`src/rtl/ama_riscv_host_mailbox.sv`:
```
// Host mailbox: TOHOST/FROMHOST, console TX FIFO and 64-bit cycle/instret counters on the MMIO port.
// Latency: reads respond 1 cycle after acceptance; writes take effect on the accepting edge.
// Backpressure: req_ready drops only for a CON_TX write while the console FIFO is full.
module ama_riscv_host_mailbox #(
    parameter int FIFO_DEPTH = 8,
    parameter int CNT_W      = 64
) (
    input  logic        clk,
    input  logic        rst_n,
    input  logic        req_valid,
    output logic        req_ready,
    input  logic        req_we,
    input  logic [5:0]  req_addr,
    input  logic [31:0] req_wdata,
    output logic        rsp_valid,
    output logic [31:0] rsp_data,
    input  logic        inst_retired,
    output logic [31:0] tohost,
    output logic        tohost_done,
    input  logic        fromhost_we,
    input  logic [31:0] fromhost_wdata,
    output logic        con_valid,
    output logic [7:0]  con_data,
    input  logic        con_ready,
    output logic        mmio_reset_cnt
);
    localparam int PTR_W = $clog2(FIFO_DEPTH);

    localparam logic [3:0] A_TOHOST   = 4'h0;
    localparam logic [3:0] A_FROMHOST = 4'h1;
    localparam logic [3:0] A_CON_TX   = 4'h2;
    localparam logic [3:0] A_CNT_CTRL = 4'h3;
    localparam logic [3:0] A_CYC_LO   = 4'h4;
    localparam logic [3:0] A_CYC_HI   = 4'h5;
    localparam logic [3:0] A_INS_LO   = 4'h6;
    localparam logic [3:0] A_INS_HI   = 4'h7;

    logic [31:0]        r_tohost;
    logic [31:0]        r_fromhost;
    logic [CNT_W-1:0]   r_cyc_cnt;
    logic [CNT_W-1:0]   r_ins_cnt;
    logic [CNT_W-33:0]  r_cyc_snap;
    logic [CNT_W-33:0]  r_ins_snap;
    logic               r_reset_cnt;
    logic               r_rsp_vld;
    logic [31:0]        r_rsp_dat;
    logic [7:0]         r_mem [FIFO_DEPTH];
    logic [PTR_W-1:0]   r_wr_ptr;
    logic [PTR_W-1:0]   r_rd_ptr;
    logic [PTR_W:0]     r_count;

    logic [3:0]         w_word;
    logic               w_full;
    logic               w_empty;
    logic               w_acc;
    logic               w_wr;
    logic               w_rd;
    logic               w_push;
    logic               w_pop;
    logic               w_clr;
    logic               w_run;
    logic [31:0]        w_rdata;

    assign w_word    = req_addr[5:2];
    assign w_full    = (r_count == (PTR_W+1)'(FIFO_DEPTH));
    assign w_empty   = (r_count == '0);
    // Full is judged on current state, so a same-cycle pop never frees room for a push.
    assign req_ready = !(req_we && (w_word == A_CON_TX) && w_full);
    assign w_acc     = req_valid && req_ready;
    assign w_wr      = w_acc && req_we;
    assign w_rd      = w_acc && !req_we;
    assign w_push    = w_wr && (w_word == A_CON_TX);
    assign w_pop     = !w_empty && con_ready;
    assign w_clr     = w_wr && (w_word == A_CNT_CTRL);
    assign w_run     = !r_tohost[0];

    always_comb begin
        w_rdata = '0;
        case (w_word)
            A_TOHOST:   w_rdata = r_tohost;
            A_FROMHOST: w_rdata = r_fromhost;
            A_CON_TX:   w_rdata = {16'b0, 8'(r_count), 6'b0, w_full, w_empty};
            A_CYC_LO:   w_rdata = r_cyc_cnt[31:0];
            A_CYC_HI:   w_rdata = r_cyc_snap;
            A_INS_LO:   w_rdata = r_ins_cnt[31:0];
            A_INS_HI:   w_rdata = r_ins_snap;
            default:    w_rdata = '0;
        endcase
    end

    always_ff @(posedge clk or negedge rst_n) begin
        if (!rst_n) begin
            r_tohost    <= '0;
            r_fromhost  <= '0;
            r_rsp_vld   <= 1'b0;
            r_rsp_dat   <= '0;
            r_cyc_snap  <= '0;
            r_ins_snap  <= '0;
        end else begin
            if (w_wr && (w_word == A_TOHOST) && !r_tohost[0])
                r_tohost <= req_wdata;
            if (fromhost_we)
                r_fromhost <= fromhost_wdata;
            else if (w_wr && (w_word == A_FROMHOST))
                r_fromhost <= req_wdata;
            r_rsp_vld <= w_rd;
            r_rsp_dat <= w_rd ? w_rdata : '0;
            // LO read captures HI so a later HI read is coherent with it.
            if (w_rd && (w_word == A_CYC_LO))
                r_cyc_snap <= r_cyc_cnt[CNT_W-1:32];
            if (w_rd && (w_word == A_INS_LO))
                r_ins_snap <= r_ins_cnt[CNT_W-1:32];
        end
    end

    always_ff @(posedge clk or negedge rst_n) begin
        if (!rst_n) begin
            r_cyc_cnt   <= '0;
            r_ins_cnt   <= '0;
            r_reset_cnt <= 1'b0;
        end else begin
            r_reset_cnt <= w_clr;
            if (w_clr) begin
                r_cyc_cnt <= '0;
                r_ins_cnt <= '0;
            end else if (w_run) begin
                r_cyc_cnt <= r_cyc_cnt + CNT_W'(1);
                if (inst_retired)
                    r_ins_cnt <= r_ins_cnt + CNT_W'(1);
            end
        end
    end

    always_ff @(posedge clk or negedge rst_n) begin
        if (!rst_n) begin
            r_wr_ptr <= '0;
            r_rd_ptr <= '0;
            r_count  <= '0;
            for (int i = 0; i < FIFO_DEPTH; i++)
                r_mem[i] <= '0;
        end else begin
            if (w_push) begin
                r_mem[r_wr_ptr] <= req_wdata[7:0];
                r_wr_ptr        <= r_wr_ptr + PTR_W'(1);
            end
            if (w_pop)
                r_rd_ptr <= r_rd_ptr + PTR_W'(1);
            case ({w_push, w_pop})
                2'b10:   r_count <= r_count + (PTR_W+1)'(1);
                2'b01:   r_count <= r_count - (PTR_W+1)'(1);
                default: r_count <= r_count;
            endcase
        end
    end

    assign rsp_valid      = r_rsp_vld;
    assign rsp_data       = r_rsp_dat;
    assign tohost         = r_tohost;
    assign tohost_done    = r_tohost[0];
    assign con_valid      = !w_empty;
    assign con_data       = r_mem[r_rd_ptr];
    assign mmio_reset_cnt = r_reset_cnt;

endmodule

```
`config.mk`:
```
export PLATFORM = ihp-sg13g2
export DESIGN_NAME = ama_riscv_host_mailbox
export DESIGN_NICKNAME = d
export VERILOG_FILES = /design/src/rtl/ama_riscv_host_mailbox.sv
export SDC_FILE = /design/constraint.sdc
export NUM_CORES = 1
export LEC_CHECK = 0
export ABC_CLOCK_PERIOD_IN_PS = 1450
export BUFFER_PORTS_ARGS = -buffer_cell sg13g2_buf_2
export CAP_MARGIN = 10
export CORE_ASPECT_RATIO = 1.4
export CORE_MARGIN = 35
export CORE_UTILIZATION = 54
export CTS_CLUSTER_DIAMETER = 60
export DETAILED_ROUTE_END_ITERATION = 10
export PLACE_DENSITY = 0.76
export SYNTH_ARGS = -nofsm -noshare
export SYNTH_HDL_FRONTEND = slang
export SYNTH_SLANG_ARGS = --single-unit
```
`constraint.sdc`:
```
create_clock -name clk -period 1.45 [get_ports clk]
set_input_delay 0.145 -clock clk [delete_from_list [all_inputs] [get_ports clk]]
set_output_delay 0.145 -clock clk [all_outputs]
set_load 0.005 [all_outputs]
```
==> results.py, run 1 <==
metrics = {
    "routing": {
        "dr.pass1.iters": 4,
        "post_drt_via_cell_ratio": 6.948,
        "via_count": 14160,
        "drc": 0,
        "routedWlPerCell_um": 35.42,
        "detail-route-antenna-nets": 0,
        "detail_route.iter0.violations": 1011,
        "routed_wl_um": 72190,
    },
    "global_routing": {
        "globalRoute.totalOverflow": 0,
        "number_of_antenna_violations_at_the_first_check_in_global_routing": 0,
        "grt_first_pass_wirelength_um": 106700,
        "first_global_vias": 14060,
        "grt_start_max_net_pins": 9,
        "grtUsageTotal_pct": 9.026,
    },
    "synth": {
        "synthDistinctLibCells": 40,
        "netlist_instances": 1693,
        "synthFlopType": "dfrbpq_1",
        "syn_nets": 1770,
        "syn_avg_cell_area_sq_um": 19.82,
        "post_synth_mux_area_share_pct": 15.18,
        "yosys.area_share.simple_pct": 14.81,
        "post_synth_instance_area_sq_um": 33560,
        "synth-warning-count": 1,
        "area_share_of_xor_xnor_cells_in_the_synthesized_design_pct": 2.682,
        "post_synthesis_compound_gate_area_fraction_pct": 6.419,
        "sequential_cell_area_fraction_in_the_yosys_report_pct": 53.15,
        "register_bit_count_reported_by_yosys": 364,
        "synth_comb_area_leader": "multiplexers",
    },
    "pwr": {
        "pwr_density_cell_nw_per_um2": 673.5,
        "clkPwrFrac_pct": 33.1,
        "switching_share_pct": 17.16,
        "share_seq_of_total_power_pct": 57.6,
        "total_switching_power_mw": 4.467,
        "report.power.total_mw": 26.03,
        "internal_power_mw": 21.57,
        "power.share.combinational_pct": 9.3,
        "ir_worst_vdd_mv": 24.13,
        "power.leakage_nw": 1708,
    },
    "placed_design": {
        "numPlacedInstances": 1953,
        "gp_congestion": 0.5876,
        "dp_hpwl_um": 57030,
        "io_buffer_count": 151,
    },
    "clock_network": {
        "htreeDepth": 3,
        "tritoncts.num_buffers": 55,
        "clock_tree.buffer_depth": 3,
        "clock-sinks": 364,
        "cts_root_buffer": "buf_16",
        "clk_transition_reported_paths_ns": 0.02,
        "insertion_delay_ns": 0.27,
        "tritoncts": "built",
    },
    "final_layout": {
        "drive_above_1_share_pct": 17.91,
        "layout.cells.most_common_list": "dfrbpq_1 (358), buf_1 (276), mux2_1 (246)",
        "ff_latch_area_sq_um": 17840,
        "fillers": 2794,
        "finish.cell_count_without_fillers": 2038,
        "multi_input_comb_area_sq_um": 13230,
        "antennaDiodeCount": 0,
        "synthToLayoutAreaGrowth_pct": 15.19,
        "final_common_cell": "dfrbpq_1",
        "design.final.nets": 2112,
    },
    "status": {
        "failed_checks": "setup timing",
        "outcome": "finished with violations",
    },
    "die": {
        "taps": 0,
        "dieWidth_um": 280.7,
        "placementRows": 77,
        "die_height_um": 365.0,
        "effective_utilization_at_floorplan_pct": 54.84,
        "core_footprint_sq_um": 61190,
        "dieArea_sq_um": 102400,
        "ios": 154,
    },
    "sta": {
        "fin_tns_setup_ns": -0.1464,
        "fin_crit_ns": 1.495,
        "worst_pin_slew_ns": 0.3194,
        "hold-worst-slack_ns": 0.06418,
        "final_max_slew_viol_count": 0,
        "fin_ws_ns": -0.04546,
        "setup_skew_after_layout_ns": 0.009810,
        "slew_headroom_pct": 87.26,
        "fanout_violations": 0,
        "rsz_0062_raised_after_global_routing": "true",
        "period_share_pct": 103.1,
        "achievable-frequency_ghz": 0.6687,
        "setup-violations-final": 6,
        "hold_violations": 0,
    },
    "flow_run": {
        "drv.max_cap_violation_count": 0,
    },
    "setup_path": {
        "end_kind": "flip-flop",
        "critical_path.startpoint_type": "flip-flop",
        "worst_ep_required_time_ns": 1.60,
        "critPathMaxFanout": 8,
        "critical_path_arrival_ns": 1.65,
        "worstSetupPathType": "flip-flop to flip-flop",
        "worstRegToRegCells": 10,
    },
    "hold_path": {
        "hold_path_depth": 2,
        "hp-class": "primary input to flip-flop",
    },
}
==> metrics by stage <==
stage          cell area, sq um  utilization (%)  setup WS, ns
2_1_floorplan             33560                -      0.008292
4_1_cts                   38320            62.63     0.0007531
5_1_grt                   38650            63.17       -0.1039
3_3_place_gp              35590            58.16      -0.02753
3_5_place_dp              35600            58.17      -0.07572
6_report                  38650            63.17      -0.04546
==> what timing repair did <==
action	in CTS	in global routing
hold buffers	0	0
pin swaps	5	27
setup endpoints to repair	29	83
resized for setup	9	27
setup buffers	5	20
==> worst max-delay path, cell delays in order (launching register included) <==
cell	delay, ns
dfrbpq_1	0.22
nand4_1	0.14
buf_2	0.13
nor2_2	0.08
buf_8	0.10
buf_2	0.12
nand4_1	0.16
buf_4	0.14
buf_1	0.09
o21ai_1	0.11
a21oi_1	0.08
==> cell usage after synthesis (2+ instances only) <==
master	count	area share, %
dfrbpq_1	364	53
mux2_1	246	13
buf_1	129	2.8
nor2_1	101	2.2
a22oi_1	96	3.1
nand3_1	80	2.2
buf_2	78	2.1
nand4_1	66	2.1
o21ai_1	65	1.8
nand2_1	55	1.2
a21oi_1	53	1.4
and2_1	48	1.3
or3_1	42	1.6
inv_1	34	0.55
xor2_1	33	1.4
nor2b_1	29	0.78
xnor2_1	29	1.3
buf_4	18	0.78
buf_8	18	1.3
nor4_1	17	0.55
mux4_1	16	1.8
nor3_2	13	0.63
nor3_1	11	0.30
nor4_2	11	0.71
and4_1	7	0.30
nand2b_1	6	0.16
nand3b_1	5	0.19
or2_1	4	0.11
and3_1	3	0.11
buf_16	2	0.27
nand2_2	2	0.065
or2_2	2	0.065
or3_2	2	0.087
or4_1	2	0.087
==> kinds of logic after synthesis <==
logic type,after synthesis
and+or+nand+nor,508
buffers and inverters,279
DFF,364
xor gates and xnor gates,62
AOI/OAI and AO/OA,217
muxes,263
==> layout make-up <==
type	count	area share, %
Inverter	34	0.4788
Clock inverter	3	0.04694
Sequential cell	364	46.16
Clock buffer	57	6.689
Multi-Input combinational cell	1050	34.22
Timing Repair Buffer	530	12.41
==> state kept, by name (all words and copies together), names as in the netlist <==
signal          count
tohost             32
r_wr_ptr            3
r_cyc_snap         32
rsp_valid           1
r_mem              64
r_ins_snap         32
mmio_reset_cnt      1
r_cyc_cnt          64
rsp_data           32
r_rd_ptr            3
r_fromhost         32
r_ins_cnt          64
r_count             4
==> metal layers <==
layer	vias to the layer above	share of wire (%)	track usage, %	wire, um
Metal1	6930	-	-	-
Metal2	6765	51	22.33	36600
Metal3	464	45	14.25	32230
Metal4	2	4.7	0.2869	3364
Metal5	-	0.0042	0	3
==> final timing paths <==
check	startpoint	to	slack [ns]
worst min-delay path	fromhost_wdata[20]	r_fromhost[20]$_DFFE_PN0P_	0.06
worst max register to register	r_cyc_cnt[11]$_DFFE_PN0P_	r_cyc_cnt[23]$_DFFE_PN0P_	-0.05
max in group asynchronous	rst_n	r_mem[25]$_DFFE_PN0P_	0.63
worst max-delay path	r_cyc_cnt[11]$_DFFE_PN0P_	r_cyc_cnt[23]$_DFFE_PN0P_	-0.05
worst min register to register	r_rd_ptr[2]$_DFFE_PN0P_	r_rd_ptr[2]$_DFFE_PN0P_	0.28
min in group asynchronous	rst_n	tohost[1]$_DFFE_PN0P_	0.15
==> power groups by stage <==
stage / Clock, mW / Combinational [mW] / Sequential, mW
global route: 8.98 / 2.60 / 15.1
global placement: 0 / 2.27 / 15.1
CTS: 8.62 / 2.39 / 15.0
detailed placement: 0 / 2.35 / 15.1
floorplan: 0 / 1.91 / 14.8
finish: 8.62 / 2.41 / 15.0
Power figures use the tool's default switching activity.
==> run 2: changes to the inputs <==
--- a/config.mk
+++ b/config.mk
@@ -10,10 +10,11 @@
 export CAP_MARGIN = 10
 export CORE_ASPECT_RATIO = 1.4
 export CORE_MARGIN = 35
-export CORE_UTILIZATION = 54
+export CORE_UTILIZATION = 55
+export CTS_BUF_LIST = sg13g2_buf_8
 export CTS_CLUSTER_DIAMETER = 60
 export DETAILED_ROUTE_END_ITERATION = 10
-export PLACE_DENSITY = 0.76
+export PLACE_DENSITY = 0.78
 export SYNTH_ARGS = -nofsm -noshare
 export SYNTH_HDL_FRONTEND = slang
 export SYNTH_SLANG_ARGS = --single-unit
==> results.py, run 2 (synthesis gave the netlist of run 1 again) <==
metrics = {
    "status": {
        "failed_checks": "setup timing",
        "outcome": "finished with violations",
    },
    "pwr": {
        "clkPwrFrac_pct": 23.7,
        "ir_worst_vdd_mv": 12.20,
        "internal_power_mw": 18.83,
        "total_switching_power_mw": 4.044,
        "pwr_density_cell_nw_per_um2": 605.7,
        "report.power.total_mw": 22.88,
        "power.leakage_nw": 1648,
        "power.share.combinational_pct": 10.8,
        "switching_share_pct": 17.68,
        "share_seq_of_total_power_pct": 65.5,
    },
    "setup_path": {
        "critical_path.most_common_cell": "buf_2",
        "worst_ep_required_time_ns": 1.64,
        "critical_path_cell_list": "nand3b_1 > nor3_2 > buf_2 > nand4_1 > buf_2 > nor4_2 > mux2_2",
        "critical_path.startpoint_type": "flip-flop",
        "worstSetupPathType": "flip-flop to flip-flop",
        "critPathMaxFanout": 4,
        "timing.critical_path.slowest_stage_cell": "nor3_2",
        "end_kind": "flip-flop",
        "worst_path_largest_cell_delay_ns": 0.22,
        "critical_path_arrival_ns": 1.66,
    },
    "flow_run": {
        "drv.max_cap_violation_count": 0,
    },
    "placed_design": {
        "gp_congestion": 0.5934,
        "dp_hpwl_um": 56850,
        "io_buffer_count": 151,
        "post_place_setup_slack_ns": -0.07293,
    },
    "routing": {
        "route.metal4.wl_um": 3848,
        "metal3RoutedLength_um": 32330,
        "drc": 0,
        "via_count": 14410,
        "metal2Wirelength_um": 36140,
        "detail-route-antenna-nets": 0,
        "routed_wl_um": 72340,
        "post_drt_via_cell_ratio": 6.968,
        "dr.pass1.iters": 4,
        "detail_route.iter0.violations": 798,
        "topRoutingLayerUsed": "Metal5",
        "routedWlPerCell_um": 34.98,
    },
    "final_layout": {
        "synthToLayoutAreaGrowth_pct": 12.57,
        "antennaDiodeCount": 0,
        "final_core_utilization_pct": 63.12,
        "fillers": 2769,
        "design.final.nets": 2141,
        "drive_above_1_share_pct": 18.33,
        "layout.cells.most_common_list": "dfrbpq_1 (355), buf_1 (279), mux2_1 (246)",
        "multi_input_comb_area_sq_um": 13240,
        "top_regs": "r_cyc_cnt: 64 flops, r_ins_cnt: 64 flops, r_mem: 64 flops",
        "final_common_cell": "dfrbpq_1",
        "ff_latch_area_sq_um": 17850,
    },
    "die": {
        "taps": 0,
        "dieWidth_um": 278.8,
        "dieArea_sq_um": 101000,
        "core_footprint_sq_um": 59850,
        "effective_utilization_at_floorplan_pct": 56.07,
        "die_height_um": 362.3,
        "placementRows": 76,
        "ios": 154,
    },
    "global_routing": {
        "grtUsageTotal_pct": 8.963,
        "globalRoute.totalOverflow": 0,
        "grt_start_max_net_pins": 9,
        "first_global_vias": 14100,
        "grt_first_pass_wirelength_um": 105600,
        "number_of_antenna_violations_at_the_first_check_in_global_routing": 0,
    },
    "clock_network": {
        "clock-sinks": 364,
        "insertion_delay_ns": 0.31,
        "clk_transition_reported_paths_ns": 0.03,
        "clock_tree.buffer_depth": 3,
        "tritoncts.num_buffers": 56,
        "cts_root_buffer": "buf_8",
        "htreeDepth": 3,
        "tritoncts": "built",
    },
    "sta": {
        "fanout_violations": 0,
        "rsz_0062_raised_after_global_routing": "true",
        "setup-violations-final": 2,
        "slew_headroom_pct": 87.25,
        "setup_skew_after_layout_ns": 0.01485,
        "fin_ws_ns": -0.02518,
        "period_share_pct": 101.7,
        "hold_violations": 0,
        "fin_crit_ns": 1.475,
        "final_max_slew_viol_count": 0,
        "achievable-frequency_ghz": 0.6779,
        "worst_pin_slew_ns": 0.3196,
    },
    "hold_path": {
        "hp-class": "primary input to flip-flop",
    },
}
## run 2: cell type report
type / count / area share (%)
clock inverters: 4 / 0.08166
multi-input cells: 1050 / 35.05
inverters: 34 / 0.4899
flip-flops and latches: 364 / 47.25
clock buffers: 58 / 3.622
repair buffers: 558 / 13.51
## run 2: worst paths after layout
| path | slack [ns] | end | from | depth (start not counted) |
|---|---|---|---|---|
| max in group asynchronous | 0.61 | r_mem[50]$_DFFE_PN0P_ | rst_n | 5 |
| min in group asynchronous | 0.16 | r_ins_snap[9]$_DFFE_PN0P_ | rst_n | 1 |
| setup / recovery | -0.03 | r_cyc_cnt[62]$_DFFE_PN0P_ | tohost[0]$_DFFE_PN0P_ | 7 |
| hold reg to reg | 0.29 | r_cyc_snap[6]$_DFFE_PN0P_ | r_cyc_snap[6]$_DFFE_PN0P_ | 2 |
| setup reg to reg | -0.03 | r_cyc_cnt[62]$_DFFE_PN0P_ | tohost[0]$_DFFE_PN0P_ | 7 |
| hold / removal | 0.04 | r_fromhost[0]$_DFFE_PN0P_ | fromhost_wdata[0] | 2 |
## run 2: repair_timing
item | CTS | global route
setup endpoints to repair | 28 | 76
hold buffers | 0 | 18
endpoints found under the hold margin | 0 | 18
setup buffers | 7 | 32
pin swaps | 13 | 32
gates resized for setup | 7 | 42
## run 2: worst max-delay path: cells and delay by family, from the launching register on
family	cells	cell delay [ns]
buffers and inverters	2	0.28
DFF	1	0.20
muxes	1	0.20
and+or+nand+nor	4	0.67
## run 2: power by group through the flow
stage                     Clock, mW  Combinational (mW)  Sequential, mW
after CTS                      5.42                2.41            15.0
after global routing           5.77                2.63            15.0
final                          5.43                2.46            15.0
after detailed placement          0                2.40            15.1
after global placement            0                2.33            15.1
after floorplan                   0                1.91            14.8
## run 2: layer usage
layer	GRT usage (%)	vias up
Metal5	0	-
Metal2	21.89	6816
Metal4	0.2470	6
Metal3	14.41	594
Metal1	-	6994
## run 2: metrics by stage
step / area [sq um] / setup TNS [ns] / hold WS, ns / std cells
final: 37770 / -0.02875 / 0.03694 / 2068
after floorplan: 33560 / 0 / 0.2420 / 1693
after global routing: 37770 / -1.071 / -0.0005020 / 2068
after detailed placement: 35490 / -1.097 / 0.2726 / 1949
after global placement: 35470 / -0.3500 / 0.2740 / 1946
after CTS: 36980 / -0.006100 / 0.01041 / 2018
==> run 3: changes to the inputs <==
--- a/config.mk
+++ b/config.mk
@@ -8,13 +8,15 @@
 export ABC_CLOCK_PERIOD_IN_PS = 1450
 export BUFFER_PORTS_ARGS = -buffer_cell sg13g2_buf_2
 export CAP_MARGIN = 10
+export CELL_PAD_IN_SITES_DETAIL_PLACEMENT = 0
+export CELL_PAD_IN_SITES_GLOBAL_PLACEMENT = 2
 export CORE_ASPECT_RATIO = 1.4
 export CORE_MARGIN = 35
-export CORE_UTILIZATION = 55
+export CORE_UTILIZATION = 39
 export CTS_BUF_LIST = sg13g2_buf_8
 export CTS_CLUSTER_DIAMETER = 60
 export DETAILED_ROUTE_END_ITERATION = 10
-export PLACE_DENSITY = 0.78
+export PLACE_DENSITY = 0.77
 export SYNTH_ARGS = -nofsm -noshare
 export SYNTH_HDL_FRONTEND = slang
 export SYNTH_SLANG_ARGS = --single-unit
==> results.py, run 3 (synthesis gave the netlist of run 1 again) <==
metrics = {
    "clock_network": {
        "clock-sinks": 364,
        "clk_transition_reported_paths_ns": 0.03,
        "clock_tree.buffer_depth": 3,
        "tritoncts": "built",
        "cts_root_buffer": "buf_8",
        "htreeDepth": 3,
        "tritoncts.num_buffers": 57,
        "insertion_delay_ns": 0.32,
    },
    "routing": {
        "routedWlPerCell_um": 35.76,
        "dr.pass1.iters": 5,
        "post_drt_via_cell_ratio": 6.580,
        "drc": 0,
        "topRoutingLayerUsed": "Metal4",
        "detail_route.iter0.violations": 762,
        "route.metal4.wl_um": 2306,
        "detail-route-antenna-nets": 0,
        "via_count": 14170,
        "metal2Wirelength_um": 39180,
        "routed_wl_um": 76990,
        "metal3RoutedLength_um": 35500,
    },
    "final_layout": {
        "antennaDiodeCount": 0,
        "design.final.nets": 2224,
        "synthToLayoutAreaGrowth_pct": 16.65,
        "top_regs": "r_cyc_cnt: 64 flops, r_ins_cnt: 64 flops, r_mem: 64 flops",
        "layout.cells.most_common_list": "dfrbpq_1 (355), buf_1 (293), mux2_1 (244)",
        "fillers": 4883,
        "final_common_cell": "dfrbpq_1",
        "final_core_utilization_pct": 45.94,
        "drive_above_1_share_pct": 19.46,
    },
    "die": {
        "core_footprint_sq_um": 85200,
        "die_height_um": 417.1,
        "dieArea_sq_um": 132600,
        "ios": 154,
        "dieWidth_um": 317.9,
        "placementRows": 91,
        "effective_utilization_at_floorplan_pct": 39.39,
        "taps": 0,
    },
    "sta": {
        "fin_tns_setup_ns": 0,
        "fin_crit_ns": 1.444,
        "hold_violations": 0,
        "worst_pin_slew_ns": 0.3418,
        "achievable-frequency_ghz": 0.6925,
        "setup-violations-final": 0,
        "slew_headroom_pct": 86.37,
        "rsz_0062_raised_after_global_routing": "true",
        "hold-worst-slack_ns": 0.04132,
        "fanout_violations": 0,
        "final_max_slew_viol_count": 0,
        "fin_ws_ns": 0.005863,
        "setup_skew_after_layout_ns": 0.01198,
        "period_share_pct": 99.60,
    },
    "setup_path": {
        "critical_path_cell_list": "nand4_1 > nor4_2 > buf_4 > nand4_1 > buf_4 > buf_2 > or3_1 > a21oi_2",
        "critical_path_s_top_delay_family": "simple AND/OR/NAND/NOR gates",
        "worst_ep_required_time_ns": 1.63,
        "critical_path.startpoint_type": "flip-flop",
        "worstSetupPathType": "flip-flop to flip-flop",
        "timing.critical_path.slowest_stage_cell": "dfrbpq_2",
        "critPathBufInv": 3,
        "critical_path_arrival_ns": 1.63,
        "critPathMaxFanout": 6,
        "end_kind": "flip-flop",
        "worst_path_largest_cell_delay_ns": 0.22,
    },
    "pwr": {
        "power.leakage_nw": 3130,
        "report.power.total_mw": 23.08,
        "pwr_density_cell_nw_per_um2": 589.6,
        "ir_worst_vdd_mv": 7.012,
    },
    "global_routing": {
        "grt_first_pass_wirelength_um": 111200,
        "grt_start_max_net_pins": 9,
        "grtUsageTotal_pct": 7.328,
        "first_global_vias": 14420,
        "globalRoute.totalOverflow": 0,
        "number_of_antenna_violations_at_the_first_check_in_global_routing": 0,
    },
    "placed_design": {
        "io_buffer_count": 151,
        "gp_congestion": 0.5647,
        "dp_hpwl_um": 60300,
        "post_place_setup_slack_ns": -0.03114,
    },
    "flow_run": {
        "drv.max_cap_violation_count": 0,
    },
    "status": {
        "outcome": "complete, no violations",
    },
    "hold_path": {
        "hp-class": "primary input to flip-flop",
    },
}
## run 3: cell count changes in the layout (fill, tap and decap cells not counted), sizes merged
cell | before | now
inv | 38 | 42
dlygate4sd3 | 18 | 56
buf | 598 | 641
## run 3: cell type report
cell class                 count  area (sq um)  area share, %
multi-input combinational   1050         13270          33.91
clock inverter                 8         63.50         0.1622
inverter                      34         185.1         0.4728
timing repair buffer         640          6427          16.42
sequential                   364         17850          45.60
clock buffer                  57          1344          3.435
## run 3: timing repair
action                                  4_1_cts  5_1_grt
setup buffers                                 6       46
gates resized for setup                      11       51
hold buffers                                 48        8
pin swaps                                     7       53
endpoints found under the setup margin       18       66
endpoints found under the hold margin        48        8
## run 3: worst paths after layout
kind / start / to / slack (ns) / cells past startpoint
setup / recovery: r_ins_cnt[6]$_DFFE_PN0P_ / r_ins_cnt[60]$_DFFE_PN0P_ / 0.006 / 8
hold / removal: req_wdata[18] / tohost[18]$_DFFE_PN0P_ / 0.04 / 2
setup reg to reg: r_ins_cnt[6]$_DFFE_PN0P_ / r_ins_cnt[60]$_DFFE_PN0P_ / 0.006 / 8
hold reg to reg: r_cyc_snap[4]$_DFFE_PN0P_ / r_cyc_snap[4]$_DFFE_PN0P_ / 0.29 / 2
max in group asynchronous: rst_n / rsp_data[9]$_DFF_PN0_ / 0.71 / 4
min in group asynchronous: rst_n / r_mem[0]$_DFFE_PN0P_ / 0.32 / 2
## run 3: worst reg2reg max path, stage delays in order, from the launching register on
cell      delay, ns
dfrbpq_2       0.22
nand4_1        0.16
nor4_2         0.21
buf_4          0.16
nand4_1        0.15
buf_4          0.14
buf_2          0.08
or3_1          0.14
a21oi_2        0.07
## run 3: per-stage QoR
step                cell area [sq um]  instances
floorplan                       33560       1693
global placement                36090       1979
detailed placement              36110       1981
CTS                             38410       2100
global route                    39140       2153
finish                          39140       2153
## run 3: power breakdown
group | internal [mW] | total [mW] | switching, mW
logic | 1.44 | 2.67 | 1.23
clock network | 2.93 | 5.47 | 2.54
registers | 14.5 | 14.9 | 0.409
total | 18.9 | 23.1 | 4.18
## run 3: metal layers
metal   vias up  global-route usage (%)
Metal1     7166                       -
Metal2     6693                   17.63
Metal3      308                   12.06
Metal4        0                  0.1885
Metal5        -                       0
